[config.mk]
export PLATFORM = asap7
export DESIGN_NAME = forwarding_scoreboard_flat
export DESIGN_NICKNAME = d
export VERILOG_FILES = /design/src/rtl/forwarding_scoreboard_if.sv /design/src/rtl/forwarding_scoreboard.sv /design/src/flat_wrapper.sv
export SDC_FILE = /design/constraint.sdc
export NUM_CORES = 1
export LEC_CHECK = 0
export BUFFER_PORTS_ARGS = -buffer_cell BUFx3_ASAP7_75t_R
export CAP_MARGIN = 10
export CORE_MARGIN = 0.5
export CORE_UTILIZATION = 30
export CORNER = BC
export DETAILED_ROUTE_END_ITERATION = 12
export GPL_TIMING_DRIVEN = 0
export MAX_ROUTING_LAYER = M5
export PLACE_DENSITY = 0.49
export SLEW_MARGIN = 20
export SYNTH_ARGS = -nofsm -noshare
export SYNTH_HDL_FRONTEND = slang
export SYNTH_SLANG_ARGS = --single-unit
export TNS_END_PERCENT = 1
[constraint.sdc]
# times in ps, capacitances in fF
create_clock -name clk -period 650 [get_ports clk]
set_input_delay 65 -clock clk [delete_from_list [all_inputs] [get_ports clk]]
set_output_delay 65 -clock clk [all_outputs]
set_load 1 [all_outputs]
[src/rtl/forwarding_scoreboard_if.sv]
// Decode/producer/issue bundle for the forwarding scoreboard.
// The slave modport is the scoreboard's side; the master side drives operands and producers.
interface forwarding_scoreboard_if #(
  parameter int DATA_WIDTH     = 32,
  parameter int REG_ADDR_WIDTH = 5,
  parameter int NUM_READ       = 2,
  parameter int LAT_WIDTH      = 3
);
  localparam int PAW = REG_ADDR_WIDTH + 1;

  logic [NUM_READ-1:0]            dec_rd_enable;
  logic [NUM_READ*PAW-1:0]        dec_rd_addr;
  logic [NUM_READ*DATA_WIDTH-1:0] dec_rd_data;

  logic                           exec_wb_reg;
  logic                           exec_is_alu;
  logic [PAW-1:0]                 exec_write_addr;
  logic [DATA_WIDTH-1:0]          exec_write;

  logic                           mem_wb_reg;
  logic [PAW-1:0]                 mem_write_addr;
  logic [DATA_WIDTH-1:0]          mem_write;

  logic                           wb_wb_reg;
  logic [PAW-1:0]                 wb_write_addr;
  logic [DATA_WIDTH-1:0]          wb_write;

  logic                           iss_valid;
  logic [PAW-1:0]                 iss_addr;
  logic [LAT_WIDTH-1:0]           iss_latency;

  logic                           flush;

  logic [NUM_READ*DATA_WIDTH-1:0] dec_rd_override;
  logic                           stall;
  logic [15:0]                    stall_count;

  modport slave (
    input  dec_rd_enable, dec_rd_addr, dec_rd_data,
    input  exec_wb_reg, exec_is_alu, exec_write_addr, exec_write,
    input  mem_wb_reg, mem_write_addr, mem_write,
    input  wb_wb_reg, wb_write_addr, wb_write,
    input  iss_valid, iss_addr, iss_latency,
    input  flush,
    output dec_rd_override, stall, stall_count
  );

  modport master (
    output dec_rd_enable, dec_rd_addr, dec_rd_data,
    output exec_wb_reg, exec_is_alu, exec_write_addr, exec_write,
    output mem_wb_reg, mem_write_addr, mem_write,
    output wb_wb_reg, wb_write_addr, wb_write,
    output iss_valid, iss_addr, iss_latency,
    output flush,
    input  dec_rd_override, stall, stall_count
  );
endinterface

[src/rtl/forwarding_scoreboard.sv]
// Operand forwarding mux plus per-register pending-latency scoreboard.
// It raises a decode stall on load-use hazards or on reads of registers that are still pending.
module forwarding_scoreboard #(
  parameter int DATA_WIDTH     = 32,
  parameter int REG_ADDR_WIDTH = 5,
  parameter int NUM_READ       = 2,
  parameter int LAT_WIDTH      = 3
) (
  input  logic                    clk,
  input  logic                    rst_n,
  forwarding_scoreboard_if.slave  bus
);
  localparam int PAW      = REG_ADDR_WIDTH + 1;
  localparam int NUM_REGS = 1 << PAW;

  logic [LAT_WIDTH-1:0] pendCnt_q [NUM_REGS];
  logic [LAT_WIDTH-1:0] pendCnt_d [NUM_REGS];
  logic [15:0]          stallCnt_q;
  logic [15:0]          stallCnt_d;
  logic [NUM_READ-1:0]  portStall;
  logic                 stallNow;

  // Everything is qualified by rst_n so that reset passes rd_data through and never stalls.
  for (genvar i = 0; i < NUM_READ; i++) begin : g_port
    logic [PAW-1:0]        addr;
    logic [DATA_WIDTH-1:0] rdData;
    logic                  live;
    logic                  execHit;
    logic                  memHit;
    logic                  wbHit;
    logic                  pending;

    assign addr    = bus.dec_rd_addr[i*PAW +: PAW];
    assign rdData  = bus.dec_rd_data[i*DATA_WIDTH +: DATA_WIDTH];
    assign live    = rst_n & bus.dec_rd_enable[i] & (addr != '0);
    assign execHit = live & bus.exec_wb_reg & (bus.exec_write_addr == addr);
    assign memHit  = live & bus.mem_wb_reg  & (bus.mem_write_addr  == addr);
    assign wbHit   = live & bus.wb_wb_reg   & (bus.wb_write_addr   == addr);
    assign pending = live & (pendCnt_q[addr] != '0);

    // A load in execute has no data yet, so it stalls but does not forward.
    assign portStall[i] = (execHit & ~bus.exec_is_alu) | (pending & ~memHit & ~wbHit);

    assign bus.dec_rd_override[i*DATA_WIDTH +: DATA_WIDTH] =
      (execHit & bus.exec_is_alu) ? bus.exec_write :
      memHit                      ? bus.mem_write  :
      wbHit                       ? bus.wb_write   : rdData;
  end

  assign stallNow        = |portStall;
  assign bus.stall       = stallNow;
  assign bus.stall_count = stallCnt_q;

  // Priority from lowest to highest: decrement, write-back clear, issue load, flush.
  always_comb begin
    for (int j = 0; j < NUM_REGS; j++) begin
      pendCnt_d[j] = pendCnt_q[j];
      if (pendCnt_q[j] != '0) begin
        pendCnt_d[j] = pendCnt_q[j] - 1'b1;
      end
      if (bus.wb_wb_reg && (bus.wb_write_addr == PAW'(j)) && (pendCnt_q[j] != '0)) begin
        pendCnt_d[j] = '0;
      end
      if (bus.iss_valid && (bus.iss_addr == PAW'(j))) begin
        pendCnt_d[j] = bus.iss_latency;
      end
      if (bus.flush || (j == 0)) begin
        pendCnt_d[j] = '0;
      end
    end
  end

  always_comb begin
    stallCnt_d = stallCnt_q;
    if (stallNow && !bus.flush && (stallCnt_q != 16'hFFFF)) begin
      stallCnt_d = stallCnt_q + 16'd1;
    end
  end

  always_ff @(posedge clk or negedge rst_n) begin
    if (!rst_n) begin
      for (int j = 0; j < NUM_REGS; j++) begin
        pendCnt_q[j] <= '0;
      end
      stallCnt_q <= '0;
    end else begin
      pendCnt_q  <= pendCnt_d;
      stallCnt_q <= stallCnt_d;
    end
  end
endmodule

[src/flat_wrapper.sv]
// flat-port wrapper written by rule: the top's interface ports become plain ports
module forwarding_scoreboard_flat 
#(
  parameter int DATA_WIDTH     = 32,
  parameter int REG_ADDR_WIDTH = 5,
  parameter int NUM_READ       = 2,
  parameter int LAT_WIDTH      = 3
)
  (clk, rst_n, bus_dec_rd_enable, bus_dec_rd_addr, bus_dec_rd_data, bus_exec_wb_reg, bus_exec_is_alu, bus_exec_write_addr, bus_exec_write, bus_mem_wb_reg, bus_mem_write_addr, bus_mem_write, bus_wb_wb_reg, bus_wb_write_addr, bus_wb_write, bus_iss_valid, bus_iss_addr, bus_iss_latency, bus_flush, bus_dec_rd_override, bus_stall, bus_stall_count);
  forwarding_scoreboard_if #(.DATA_WIDTH(DATA_WIDTH), .REG_ADDR_WIDTH(REG_ADDR_WIDTH), .NUM_READ(NUM_READ), .LAT_WIDTH(LAT_WIDTH)) bus_i ();
  input  logic clk;
  input  logic rst_n;
  input wire logic [$bits(bus_i.dec_rd_enable)-1:0] bus_dec_rd_enable;
  input wire logic [$bits(bus_i.dec_rd_addr)-1:0] bus_dec_rd_addr;
  input wire logic [$bits(bus_i.dec_rd_data)-1:0] bus_dec_rd_data;
  input wire logic [$bits(bus_i.exec_wb_reg)-1:0] bus_exec_wb_reg;
  input wire logic [$bits(bus_i.exec_is_alu)-1:0] bus_exec_is_alu;
  input wire logic [$bits(bus_i.exec_write_addr)-1:0] bus_exec_write_addr;
  input wire logic [$bits(bus_i.exec_write)-1:0] bus_exec_write;
  input wire logic [$bits(bus_i.mem_wb_reg)-1:0] bus_mem_wb_reg;
  input wire logic [$bits(bus_i.mem_write_addr)-1:0] bus_mem_write_addr;
  input wire logic [$bits(bus_i.mem_write)-1:0] bus_mem_write;
  input wire logic [$bits(bus_i.wb_wb_reg)-1:0] bus_wb_wb_reg;
  input wire logic [$bits(bus_i.wb_write_addr)-1:0] bus_wb_write_addr;
  input wire logic [$bits(bus_i.wb_write)-1:0] bus_wb_write;
  input wire logic [$bits(bus_i.iss_valid)-1:0] bus_iss_valid;
  input wire logic [$bits(bus_i.iss_addr)-1:0] bus_iss_addr;
  input wire logic [$bits(bus_i.iss_latency)-1:0] bus_iss_latency;
  input wire logic [$bits(bus_i.flush)-1:0] bus_flush;
  output wire logic [$bits(bus_i.dec_rd_override)-1:0] bus_dec_rd_override;
  output wire logic [$bits(bus_i.stall)-1:0] bus_stall;
  output wire logic [$bits(bus_i.stall_count)-1:0] bus_stall_count;
  assign bus_i.dec_rd_enable = bus_dec_rd_enable;
  assign bus_i.dec_rd_addr = bus_dec_rd_addr;
  assign bus_i.dec_rd_data = bus_dec_rd_data;
  assign bus_i.exec_wb_reg = bus_exec_wb_reg;
  assign bus_i.exec_is_alu = bus_exec_is_alu;
  assign bus_i.exec_write_addr = bus_exec_write_addr;
  assign bus_i.exec_write = bus_exec_write;
  assign bus_i.mem_wb_reg = bus_mem_wb_reg;
  assign bus_i.mem_write_addr = bus_mem_write_addr;
  assign bus_i.mem_write = bus_mem_write;
  assign bus_i.wb_wb_reg = bus_wb_wb_reg;
  assign bus_i.wb_write_addr = bus_wb_write_addr;
  assign bus_i.wb_write = bus_wb_write;
  assign bus_i.iss_valid = bus_iss_valid;
  assign bus_i.iss_addr = bus_iss_addr;
  assign bus_i.iss_latency = bus_iss_latency;
  assign bus_i.flush = bus_flush;
  assign bus_dec_rd_override = bus_i.dec_rd_override;
  assign bus_stall = bus_i.stall;
  assign bus_stall_count = bus_i.stall_count;
  forwarding_scoreboard #(.DATA_WIDTH(DATA_WIDTH), .REG_ADDR_WIDTH(REG_ADDR_WIDTH), .NUM_READ(NUM_READ), .LAT_WIDTH(LAT_WIDTH)) u_core (.clk(clk), .rst_n(rst_n), .bus(bus_i));
endmodule
# After elaboration in Yosys (flattened, before gate mapping)
# Cells that the tools add are included.
[classes] add_sub_neg=64 eq_ne=133 muxes=264 n_lt_le_gt_ge=2 n_reduce_logical=323 n_bitwise=35
[ops] cell="$mux 3" count=256
[ops] cell="$eq 6x6->1 const B" count=64
[ops] cell="$reduce_bool 4->1" count=63
[ops] cell="$reduce_bool 3->1" count=65
[ops] cell="$eq 6x5->1 const B" count=32
[ops] cell="$mux 32" count=6
[ops] cell="$logic_and 1x1->1" count=191
[ops] cell="$sub 3x1->3 const B" count=63
[ops] cell="$eq 6x4->1 const B" count=16
[ops] cell="$eq 6x3->1 const B" count=8
[ops] cell="$bmux 3 s6" count=2
[ops] cell="$eq 6x6->1" count=6
[ops] cell="$and 1x1->1" count=26
[ops] cell="$eq 6x2->1 const B" count=4
[ops] cell="$add 16x1->16 const B" count=1
[ops] cell="$ne 16x16->1 const B" count=1
[ops] cell="$ge 7x7->1 const B" count=2
[ops] cell="$not 6->7" count=2
[ops] cell="$eq 6x1->1 const B" count=2
[ops] cell="$reduce_bool 6->1" count=2
[ops] cell="$not 1->1" count=5
[ops] cell="$or 1x1->1" count=2
[ops] cell="$reduce_or 2->1" count=1
[ops] cell="$logic_not 1->1" count=1
[word_totals] out_inout_bits=81 regBits=205 word_cells=885 in_bits=209

# Logic depth before layout (Yosys ltp)
# Gate-level depths: netlist (run 1).
[depth] ltp_word=12 depth_mapped=13 depth_no_buf=9

# Worst setup path after synthesis (run 1)
# No wires, ideal clock.
[synth_timing] path_kind="in2out" startpoint="input bus_dec_rd_addr[4]" endpoint="output bus_stall" arrival_ps=278.9 slack_ps=306.1 required_time_ps=585.0 cell_stages=11 path_buffers=3 path_cell_list="BUFx3 OR4x1 OA211x2 BUFx3 AND5x1 NAND2x1 AND4x1 OA211x2 AO31x2 BUFx3 OR2x6"
[synth_via] elab_chain_cells=10 elab_cells_between_ends=24 classes_between="eq/ne (3); mux (3); bitwise (15); reduce/logical (3)"
[synth_lines] element="start, declared" line="flat_wrapper.sv:14" text="input wire logic [$bits(bus_i.dec_rd_addr)-1:0] bus_dec_rd_addr;"
[synth_lines] element="$not 6->7 (implied by the code)" line="forwarding_scoreboard.sv:39" text="assign pending = live & (pendCnt_q[addr] != '0);"
[synth_lines] element="$bmux 3 s6" line="forwarding_scoreboard.sv:39"
[synth_lines] element="$mux 3 (implied by the code) (2 in a row)" line="forwarding_scoreboard.sv:39"
[synth_lines] element="$reduce_bool 3->1" line="forwarding_scoreboard.sv:39"
[synth_lines] element="$and 1x1->1" line="forwarding_scoreboard.sv:39"
[synth_lines] element="$and 1x1->1 (2 in a row)" line="forwarding_scoreboard.sv:42" text="assign portStall[i] = (execHit & ~bus.exec_is_alu) | (pending & ~memHit & ~wbHit);"
[synth_lines] element="$or 1x1->1 (*)" line="forwarding_scoreboard.sv:42"
[synth_lines] element="$reduce_or 2->1 (*)" line="forwarding_scoreboard.sv:50" text="assign stallNow = |portStall;"
[synth_lines] element="end, declared" line="flat_wrapper.sv:31" text="output wire logic [$bits(bus_i.stall)-1:0] bus_stall;"
# Every way passes the cells marked *; elsewhere a longest branch is shown, timed or not. The select of a mux whose other input is x is not followed.

# Worst setup path in the final report (run 1)
[layout_timing] startpoint="input rst_n" endpoint="output bus_stall"
[layout_via] elab_chain_cells=9 elab_cells_between_ends=31 classes_between="bitwise (30); reduce/logical (1)"
[layout_lines] element="start, declared" line="flat_wrapper.sv:12" text="input logic rst_n;"
[layout_lines] element="$and 1x1->1 (2 in a row)" line="forwarding_scoreboard.sv:35" text="assign live = rst_n & bus.dec_rd_enable[i] & (addr != '0);"
[layout_lines] element="$and 1x1->1 (2 in a row)" line="forwarding_scoreboard.sv:37" text="assign memHit = live & bus.mem_wb_reg & (bus.mem_write_addr == addr);"
[layout_lines] element="$not 1->1" line="forwarding_scoreboard.sv:42"
[layout_lines] element="$and 1x1->1 (2 in a row)" line="forwarding_scoreboard.sv:42"
[layout_lines] element="$or 1x1->1" line="forwarding_scoreboard.sv:42"
[layout_lines] element="$reduce_or 2->1 (*)" line="forwarding_scoreboard.sv:50"
# Every way passes the cells marked *; elsewhere a longest branch is shown, timed or not.

==> results_dict.tcl, run 1 <==
set metrics [dict create \
    routed.top_layer "M5" \
    clock_latency_ps 68 \
    die_y_um 30.7 \
    io_pins 290 \
    place_congestion 0.743 \
    cap_violations 0 \
    wl_m2_mm 4.01 \
    cts_made_buffers 15 \
    m3_length_mm 5.30 \
    clock_skew_ps 7.41 \
    r2r_cells 10 \
    post-synth-top-count-cell "AND2x2" \
    dp_hpwl_mm 8.29 \
    cts_setup_buffers 0 \
    yosys.area.top_type "DFFASRHQNx1" \
    power.leakage_nw 179 \
    timing.final.ws_setup_ps 150 \
    worst_pin_slew_ps 210 \
    grt_pass1_vias 20700 \
    ys_types 42 \
    dieArea_um2 940 \
    htree_levels 1 \
    firstDrtPassIters 5 \
    grt_pass1_wl_mm 14.7 \
    syn-cell-area_um2 264 \
    synth.yosys.warnings 1 \
    hold_ws_ps 7.67 \
    synth_area_leaders "DFFASRHQNx1, AND2x2, AND3x1, AO32x1, XNOR2x2" \
    dr.first_iter.drc_count 644 \
    synth_cells 2056 \
    finalCriticalPeriod_ps 500 \
    endpoint_kind "output port" \
    cts-root-buf "BUFx8" \
    ant_nets 0 \
    startpoint_type "input pin" \
    place_ws_ps 199 \
    initial_utilization_pct 30.3 \
    grt_overflow 0 \
    cts_hold_buf 0 \
    slew_headroom_pct 34.2 \
    dieWidth_um 30.7 \
    crit_fanout 73 \
    syn_to_final_growth_pct 18.0 \
    routed_wirelength_mm 10.9 \
    drc_errors 0 \
    viasPerCell 8.74 \
    synthArstFlopShare_pct 100 \
    power.density_nw_per_um2 5600 \
    fmax_mhz 2000 \
    route.vias.total 24800 \
    clk_path_buf_depth 3 \
    cp.arrival_ps 435 \
    tns_ps 0 \
    portBuffers 275 \
    outcome "finished, final reports clean" \
    holdCritPathClass "in2async" \
    rsz0062_at_grt "no" \
    ir_worst_vdd_uv 2130 \
    hold_viol_final 0 \
    ys_ff_latch 205 \
    grt_max_degree 74 \
    grt_util_all_layers_pct 17.3 \
    path_clk_slew_ps 12 \
    period_share_pct 76.9 \
    core.rowCount 109 \
    synth_common_cells "AND2x2, DFFASRHQNx1, AND3x1" \
    nets 2764 \
    synth_top_area_share_pct 29.5 \
    p_total_mw 1.74 \
    cts.sinks 205 \
    cts_resized 0 \
    ys.flop_type "DFFASRHQNx1" \
    m4_length_mm 1.35 \
    critPathRequiredTime_ps 585 \
    yosysSeqAreaShare_pct 29.5 \
    wire_per_inst_um 3.84 \
    drive_gt1_share_pct 41.1 \
    antenna_cells 0 \
    slew_violations 0 \
    fp.coreArea_um2 871 \
    final_util_pct 35.7 \
    setup_viol 0 \
    synth.avg_cell_area_um2 0.128 \
    cts_tree "built" \
    path_class "in2out" \
]
==> kinds of logic after synthesis <==
logic type             share of synthesized area [%]
buffers and inverters                           6.58
XOR/XNOR                                        6.62
flip-flops                                      29.5
AO/OA/AOI/OAI                                   28.1
AND/OR/NAND/NOR                                 29.2
other                                         0.0166
==> where the power goes <==
part | internal, mW | switching, mW
sequential | 0.421 | 0.0986
combinational | 0.455 | 0.352
clock | 0.220 | 0.196
==> worst max-delay path, stage by stage <==
cell and delay, ps:
BUFx6f 10, BUFx16f 16, BUFx16f 32, OA211x2 58, BUFx3 19, AND5x1 18
NAND2x1 22, AND4x1 26, OA211x2 23, AO31x2 27, BUFx3 23, OR2x6 19
BUFx3 12
==> path summary, 6_finish.rpt <==
path / start / endpoint / slack (ps)
max in group asynchronous: rst_n / u_core.pendCnt_q[126] / 539
min: rst_n / u_core.pendCnt_q[3] / 8
min reg2reg: u_core.bus.stall_count[14] / u_core.bus.stall_count[14] / 41
max reg2reg: u_core.pendCnt_q[147] / u_core.bus.stall_count[14] / 322
min in group clk: bus_iss_latency[1] / u_core.pendCnt_q[181] / 40
max: rst_n / bus_stall / 150
==> placed cells by master (no fill, tap or decap), types with 2 or more instances in the layout <==
cell,count
AND2x2,273
AND3x1,187
AND4x1,38
AND5x1,8
AO21x1,102
AO221x1,19
AO22x1,7
AO31x2,6
AO32x1,131
AOI211x1,60
AOI21x1,89
AOI221x1,2
AOI22x1,3
BUFx12,2
BUFx16f,15
BUFx2,155
BUFx3,286
BUFx6f,6
BUFx8,3
DFFASRHQNx1,205
INVx1,100
NAND2x1,155
NAND3x1,12
NOR2x1,55
OA211x2,116
OA21x2,58
OA222x2,3
OA31x2,2
OA33x2,4
OAI21x1,17
OR2x2,14
OR3x1,66
OR4x1,28
OR5x1,10
TIEHIx1,205
XNOR2x1,9
XNOR2x2,95
XOR2x2,4
==> routing by layer <==
metal | global-route usage [%] | vias up
M5 | 1.61 | 0
M3 | 27.9 | 2098
M7 | - | -
M1 | - | 8271
M2 | 31.6 | 14200
M4 | 3.44 | 174
M6 | - | 0
==> through the flow <==
| step | instance area (um2) | cells |
|---|---|---|
| floorplan | 273 | 2260 |
| global placement | 305 | 2808 |
| detailed placement | 306 | 2811 |
| CTS | 311 | 2834 |
| global route | 311 | 2834 |
| finish | 311 | 2834 |
==> final cells by class <==
type	count	area [um2]
sequential	205	77.7
multi-input combinational	1579	169
inverter	101	4.43
clock buffer	19	4.99
clock inverter	4	0.510
fill	4342	560
tap	273	7.96
timing repair buffer	278	25.1
buffer	170	12.9
tie	205	8.97
==> registers in the layout, indices dropped and copies added, names as in the netlist <==
name                    flops
u_core.bus.stall_count     16
u_core.pendCnt_q          189
No activity file was read; power rests on OpenSTA's default activity.
==> inputs of run 2 (changes only) <==
--- a/config.mk
+++ b/config.mk
@@ -13,7 +13,7 @@
 export DETAILED_ROUTE_END_ITERATION = 12
 export GPL_TIMING_DRIVEN = 0
 export MAX_ROUTING_LAYER = M5
-export PLACE_DENSITY = 0.49
+export PLACE_DENSITY = 0.51
 export SLEW_MARGIN = 20
 export SYNTH_ARGS = -nofsm -noshare
 export SYNTH_HDL_FRONTEND = slang
==> constraint.sdc (replaced) <==
# times in ps, capacitances in fF
create_clock -name clk -period 405 [get_ports clk]
set_input_delay 40.5 -clock clk [delete_from_list [all_inputs] [get_ports clk]]
set_output_delay 40.5 -clock clk [all_outputs]
set_load 1 [all_outputs]
==> results_dict.tcl, run 2 (synthesized netlist as in run 1, its figures left out) <==
set metrics [dict create \
    grt_pass1_vias 21000 \
    timing.final.ws_setup_ps -1.25 \
    nets 2777 \
    hold_viol_final 0 \
    route.vias.total 24900 \
    setup_viol 1 \
    outcome "complete, but fails checks" \
    final_util_pct 36.0 \
    firstDrtPassIters 7 \
    wl_m2_mm 3.84 \
    grt_max_degree 56 \
    cts.sinks 205 \
    startpoint_type "input pin" \
    period_share_pct 100 \
    viasPerCell 8.75 \
    internal_power_mw 1.79 \
    ir_worst_vdd_uv 3750 \
    fmax_mhz 2460 \
    final_common_cell "BUFx3" \
    routed.top_layer "M5" \
    place_congestion 0.746 \
    clock_latency_ps 69 \
    grt_util_all_layers_pct 17.3 \
    clkPwrFrac_pct 24.6 \
    rsz0062_at_grt "yes" \
    grt_pass1_wl_mm 14.7 \
    finalNonFillerCells 2849 \
    cts-root-buf "BUFx8" \
    cts_tree "built" \
    ant_nets 0 \
    m4_length_mm 1.51 \
    cp.arrival_ps 366 \
    slew_violations 0 \
    syn_to_final_growth_pct 18.9 \
    dr.first_iter.drc_count 737 \
    final_cell_mix "BUFx3, AND2x2, DFFASRHQNx1, TIEHIx1, AND3x1" \
    drive_gt1_share_pct 41.6 \
    drc_errors 0 \
    crit_fanout 55 \
    largest_reg_flops 189 \
    holdCritPathClass "in2async" \
    place_ws_ps -27.9 \
    initial_utilization_pct 30.3 \
    dp_cells 2811 \
    critPathSlowestCell "OA211x2" \
    top_register "u_core.pendCnt_q" \
    crit_chain "BUFx2 > BUFx6f > BUFx16f > BUFx16f > OA211x2 > AND5x1 > BUFx2 > OR3x1 > OA211x2 > AO21x1 > BUFx3" \
    finalCriticalPeriod_ps 406 \
    worst_pin_slew_ps 197 \
    portBuffers 275 \
    p_total_mw 2.83 \
    power.leakage_nw 181 \
    tns_ps -1.25 \
    p_sw_mw 1.04 \
    slew_headroom_pct 38.4 \
    io_pins 290 \
    power.density_nw_per_um2 9020 \
    cpPeakStageDelay_ps 69 \
    fp.coreArea_um2 871 \
    dp_hpwl_mm 8.19 \
    grt_overflow 0 \
    routed_wirelength_mm 10.9 \
    fin_area_um2 314 \
    core.rowCount 109 \
    clk_path_buf_depth 3 \
    dieWidth_um 30.7 \
    cpLargestDelayFamily "compound AO/OA/AOI/OAI gates" \
    clock_skew_ps 8.00 \
    m3_length_mm 5.04 \
    path_clk_slew_ps 17 \
    dieArea_um2 940 \
    pwr-share-seq_pct 29.5 \
    antenna_cells 0 \
    critPathRequiredTime_ps 365 \
    critPathBufInv 6 \
    violations "setup timing" \
    htree_levels 1 \
    swShare_pct 36.7 \
    cap_violations 0 \
    comb_power_share_pct 46.0 \
    wire_per_inst_um 3.81 \
    cts_made_buffers 15 \
    placed_area_um2 306 \
    die_y_um 30.7 \
    endpoint_kind "output port" \
    path_class "in2out" \
    hold_ws_ps 2.76 \
]
## run 2: power by group through the flow
stage	combinational [mW]	sequential (mW)	clock, mW
floorplan	0.989	0.821	0
global placement	1.27	0.843	0
detailed placement	1.28	0.843	0
CTS	1.28	0.831	0.700
global route	1.34	0.841	0.723
finish	1.30	0.833	0.695
## run 2: path summary, 6_finish.rpt
check	from	end	slack (ps)	cells past startpoint
hold reg to reg	u_core.bus.stall_count[14]	u_core.bus.stall_count[14]	40	1
setup reg to reg	u_core.pendCnt_q[148]	u_core.bus.stall_count[13]	78	11
hold / removal	rst_n	u_core.pendCnt_q[162]	3	3
setup / recovery	rst_n	bus_dec_rd_override[22]	-1	11
min in group clk	bus_flush	u_core.pendCnt_q[95]	13	3
max in group asynchronous	rst_n	u_core.pendCnt_q[141]	326	4
## run 2: layout make-up
class                      instances  area [um2]
inverter                         101        4.43
clock buffer                      22        5.47
tie                              205        8.97
tap                              273        7.96
timing repair buffer             293        26.6
clock inverter                     3       0.569
buffer                           168        12.8
sequential                       205        77.7
multi-input combinational       1579         169
fill                            4351         557
## run 2: routing by layer
metal / up-vias / global-route usage [%]
M6: 0 / -
M2: 14000 / 30.6
M3: 2335 / 26.7
M4: 286 / 4.30
M5: 0 / 3.54
M7: - / -
M1: 8299 / -
## run 2: what timing repair did
item                                    in CTS  in global routing
hold endpoints to repair                    45                  0
endpoints found under the setup margin       5                 31
pin swaps                                    2                  8
gates cloned                                 2                  0
setup buffers                                4                  7
hold buffers                                 2                  0
resized for setup                            2                  7
## run 2: worst register-to-register path: stages, from the launching register on
cell and delay, ps:
DFFASRHQNx1 53, AO31x2 18, OA211x2 26, OR4x1 31, OA211x2 30, OR3x1 24
OA211x2 28, AOI211x1 21, BUFx6f 19, BUFx3 18, OA211x2 23, XNOR2x1 16
==> inputs of run 3 (changes only) <==
--- a/config.mk
+++ b/config.mk
@@ -14,6 +14,7 @@
 export GPL_TIMING_DRIVEN = 0
 export MAX_ROUTING_LAYER = M5
 export PLACE_DENSITY = 0.51
+export REMOVE_ABC_BUFFERS = 1
 export SLEW_MARGIN = 20
 export SYNTH_ARGS = -nofsm -noshare
 export SYNTH_HDL_FRONTEND = slang
==> results_dict.tcl, run 3 (synthesized netlist as in run 1, its figures left out) <==
set metrics [dict create \
    place_congestion 0.638 \
    worst_pin_slew_ps 265 \
    antenna_cells 0 \
    cpPeakStageDelay_ps 54 \
    clock_skew_ps 6.62 \
    top_register "u_core.pendCnt_q" \
    hold_viol_final 0 \
    dp_cells 2661 \
    place_ws_ps -121 \
    finalNonFillerCells 2719 \
    fin_area_um2 308 \
    path_clk_slew_ps 14 \
    r2r-end "u_core.bus.stall_count[8]" \
    die_y_um 30.7 \
    final_common_cell "BUFx3" \
    route.vias.total 23500 \
    grt_util_all_layers_pct 14.9 \
    rsz0062_at_grt "yes" \
    core.rowCount 109 \
    endpoint_kind "output port" \
    power.density_nw_per_um2 9010 \
    crit_fanout 29 \
    final_cell_mix "BUFx3, AND2x2, DFFASRHQNx1, TIEHIx1, AND3x1" \
    clk_path_buf_depth 3 \
    slew_violations 0 \
    cap_violations 0 \
    critPathRequiredTime_ps 365 \
    critPathBufInv 3 \
    drc_errors 0 \
    timing.final.ws_setup_ps 2.95 \
    dr.first_iter.drc_count 594 \
    outcome "finished, final reports clean" \
    clock_latency_ps 66 \
    reg2reg_slack_ps 77 \
    slew_headroom_pct 17.3 \
    nets 2647 \
    htree_levels 1 \
    viasPerCell 8.64 \
    largest_reg_flops 189 \
    syn_to_final_growth_pct 16.6 \
    initial_utilization_pct 30.3 \
    grt_pass1_wl_mm 13.1 \
    startpoint_type "input pin" \
    reg2reg_from "u_core.pendCnt_q[147]" \
    grt_max_degree 77 \
    dieArea_um2 940 \
    tns_ps 0 \
    final_util_pct 35.3 \
    io_pins 290 \
    power.leakage_nw 178 \
    r2r_cells 10 \
    finalCriticalPeriod_ps 402 \
    cp.arrival_ps 362 \
    grt_pass1_vias 19900 \
    routed_wirelength_mm 9.54 \
    wire_per_inst_um 3.51 \
    cts_tree "built" \
    dp_hpwl_mm 6.17 \
    portBuffers 289 \
    ant_nets 0 \
    placed_area_um2 296 \
    drive_gt1_share_pct 38.8 \
    cpLargestDelayFamily "simple AND/OR/NAND/NOR gates" \
    holdCritPathClass "in2async" \
    m3_length_mm 4.47 \
    fp.coreArea_um2 871 \
    setup_viol 0 \
    firstDrtPassIters 5 \
    crit_chain "BUFx3 > INVx2 > AND5x1 > OR4x1 > OA211x2 > OR3x1 > OA211x2 > AOI211x1 > OR2x6 > BUFx3" \
    dieWidth_um 30.7 \
    ir_worst_vdd_uv 3390 \
    path_class "in2out" \
    period_share_pct 99.3 \
    critPathSlowestCell "INVx2" \
    m4_length_mm 1.24 \
    cts_made_buffers 14 \
    grt_overflow 0 \
    cts.sinks 205 \
    fmax_mhz 2490 \
    cts-root-buf "BUFx8" \
    routed.top_layer "M5" \
    wl_m2_mm 3.65 \
]
-- run 3: changes by cell type in the layout (fill, tap and decap cells not counted), moves of 4 or more --
cell     before  now
BUFx6f        7    3
BUFx16f      15   21
BUFx2       155    8
INVx1       100   96
NAND2x2       1    5
BUFx8         6   12
-- run 3: timing repair --
item / CTS / global route
setup buffers: 6 / 8
resized for setup: 25 / 10
setup endpoints to repair: 81 / 68
hold buffers: 3 / 1
pin swaps: 8 / 2
hold endpoints to repair: 64 / 5
gates cloned: 6 / 7
-- run 3: metal layers --
layer / track usage, % / up-vias
M7: - / -
M2: 28.0 / 13400
M6: - / 0
M5: 1.35 / 0
M1: - / 8054
M4: 3.82 / 134
M3: 22.8 / 1876
-- run 3: worst max-delay path by stage --
| stage | depth (start not counted) | end | slack, ps | startpoint |
|---|---|---|---|---|
| floorplan | 5 | bus_dec_rd_override[32] | -11 | bus_dec_rd_addr[9] |
| global placement | 6 | bus_dec_rd_override[37] | -390 | rst_n |
| detailed placement | 9 | bus_dec_rd_override[34] | -121 | rst_n |
| CTS | 10 | bus_stall | -9 | bus_dec_rd_addr[6] |
| global route | 12 | bus_stall | -1 | rst_n |
| finish | 10 | bus_stall | 3 | bus_dec_rd_addr[7] |
-- run 3: where the power goes --
group	switching [mW]	internal, mW
sequential	0.162	0.676
combinational	0.536	0.727
clock	0.294	0.376
total	0.992	1.78
-- run 3: layout make-up --
type | instances | area, um2
inverter | 101 | 4.93
fill | 4151 | 563
clock buffer | 24 | 5.60
multi-input combinational | 1586 | 171
timing repair buffer | 324 | 31.5
tap | 273 | 7.96
tie | 205 | 8.97
timing repair inverter | 1 | 0.117
sequential | 205 | 77.7
-- run 3: through the flow --
step                      power [mW]  hold slack (ps)
after floorplan                 1.76             23.6
after global placement          2.07             39.4
after detailed placement        2.08             40.0
after CTS                       2.76            0.217
after global routing            2.86            0.470
final                           2.77             2.13
-- run 3: worst register-to-register path, delay by kind of cell (launching register included) --
kind	cells	stage delay, ps
DFF	1	57
xor gates and xnor gates	1	21
AOI/OAI and AO/OA	6	152
buffers and inverters	1	29
and+or+nand+nor	2	52
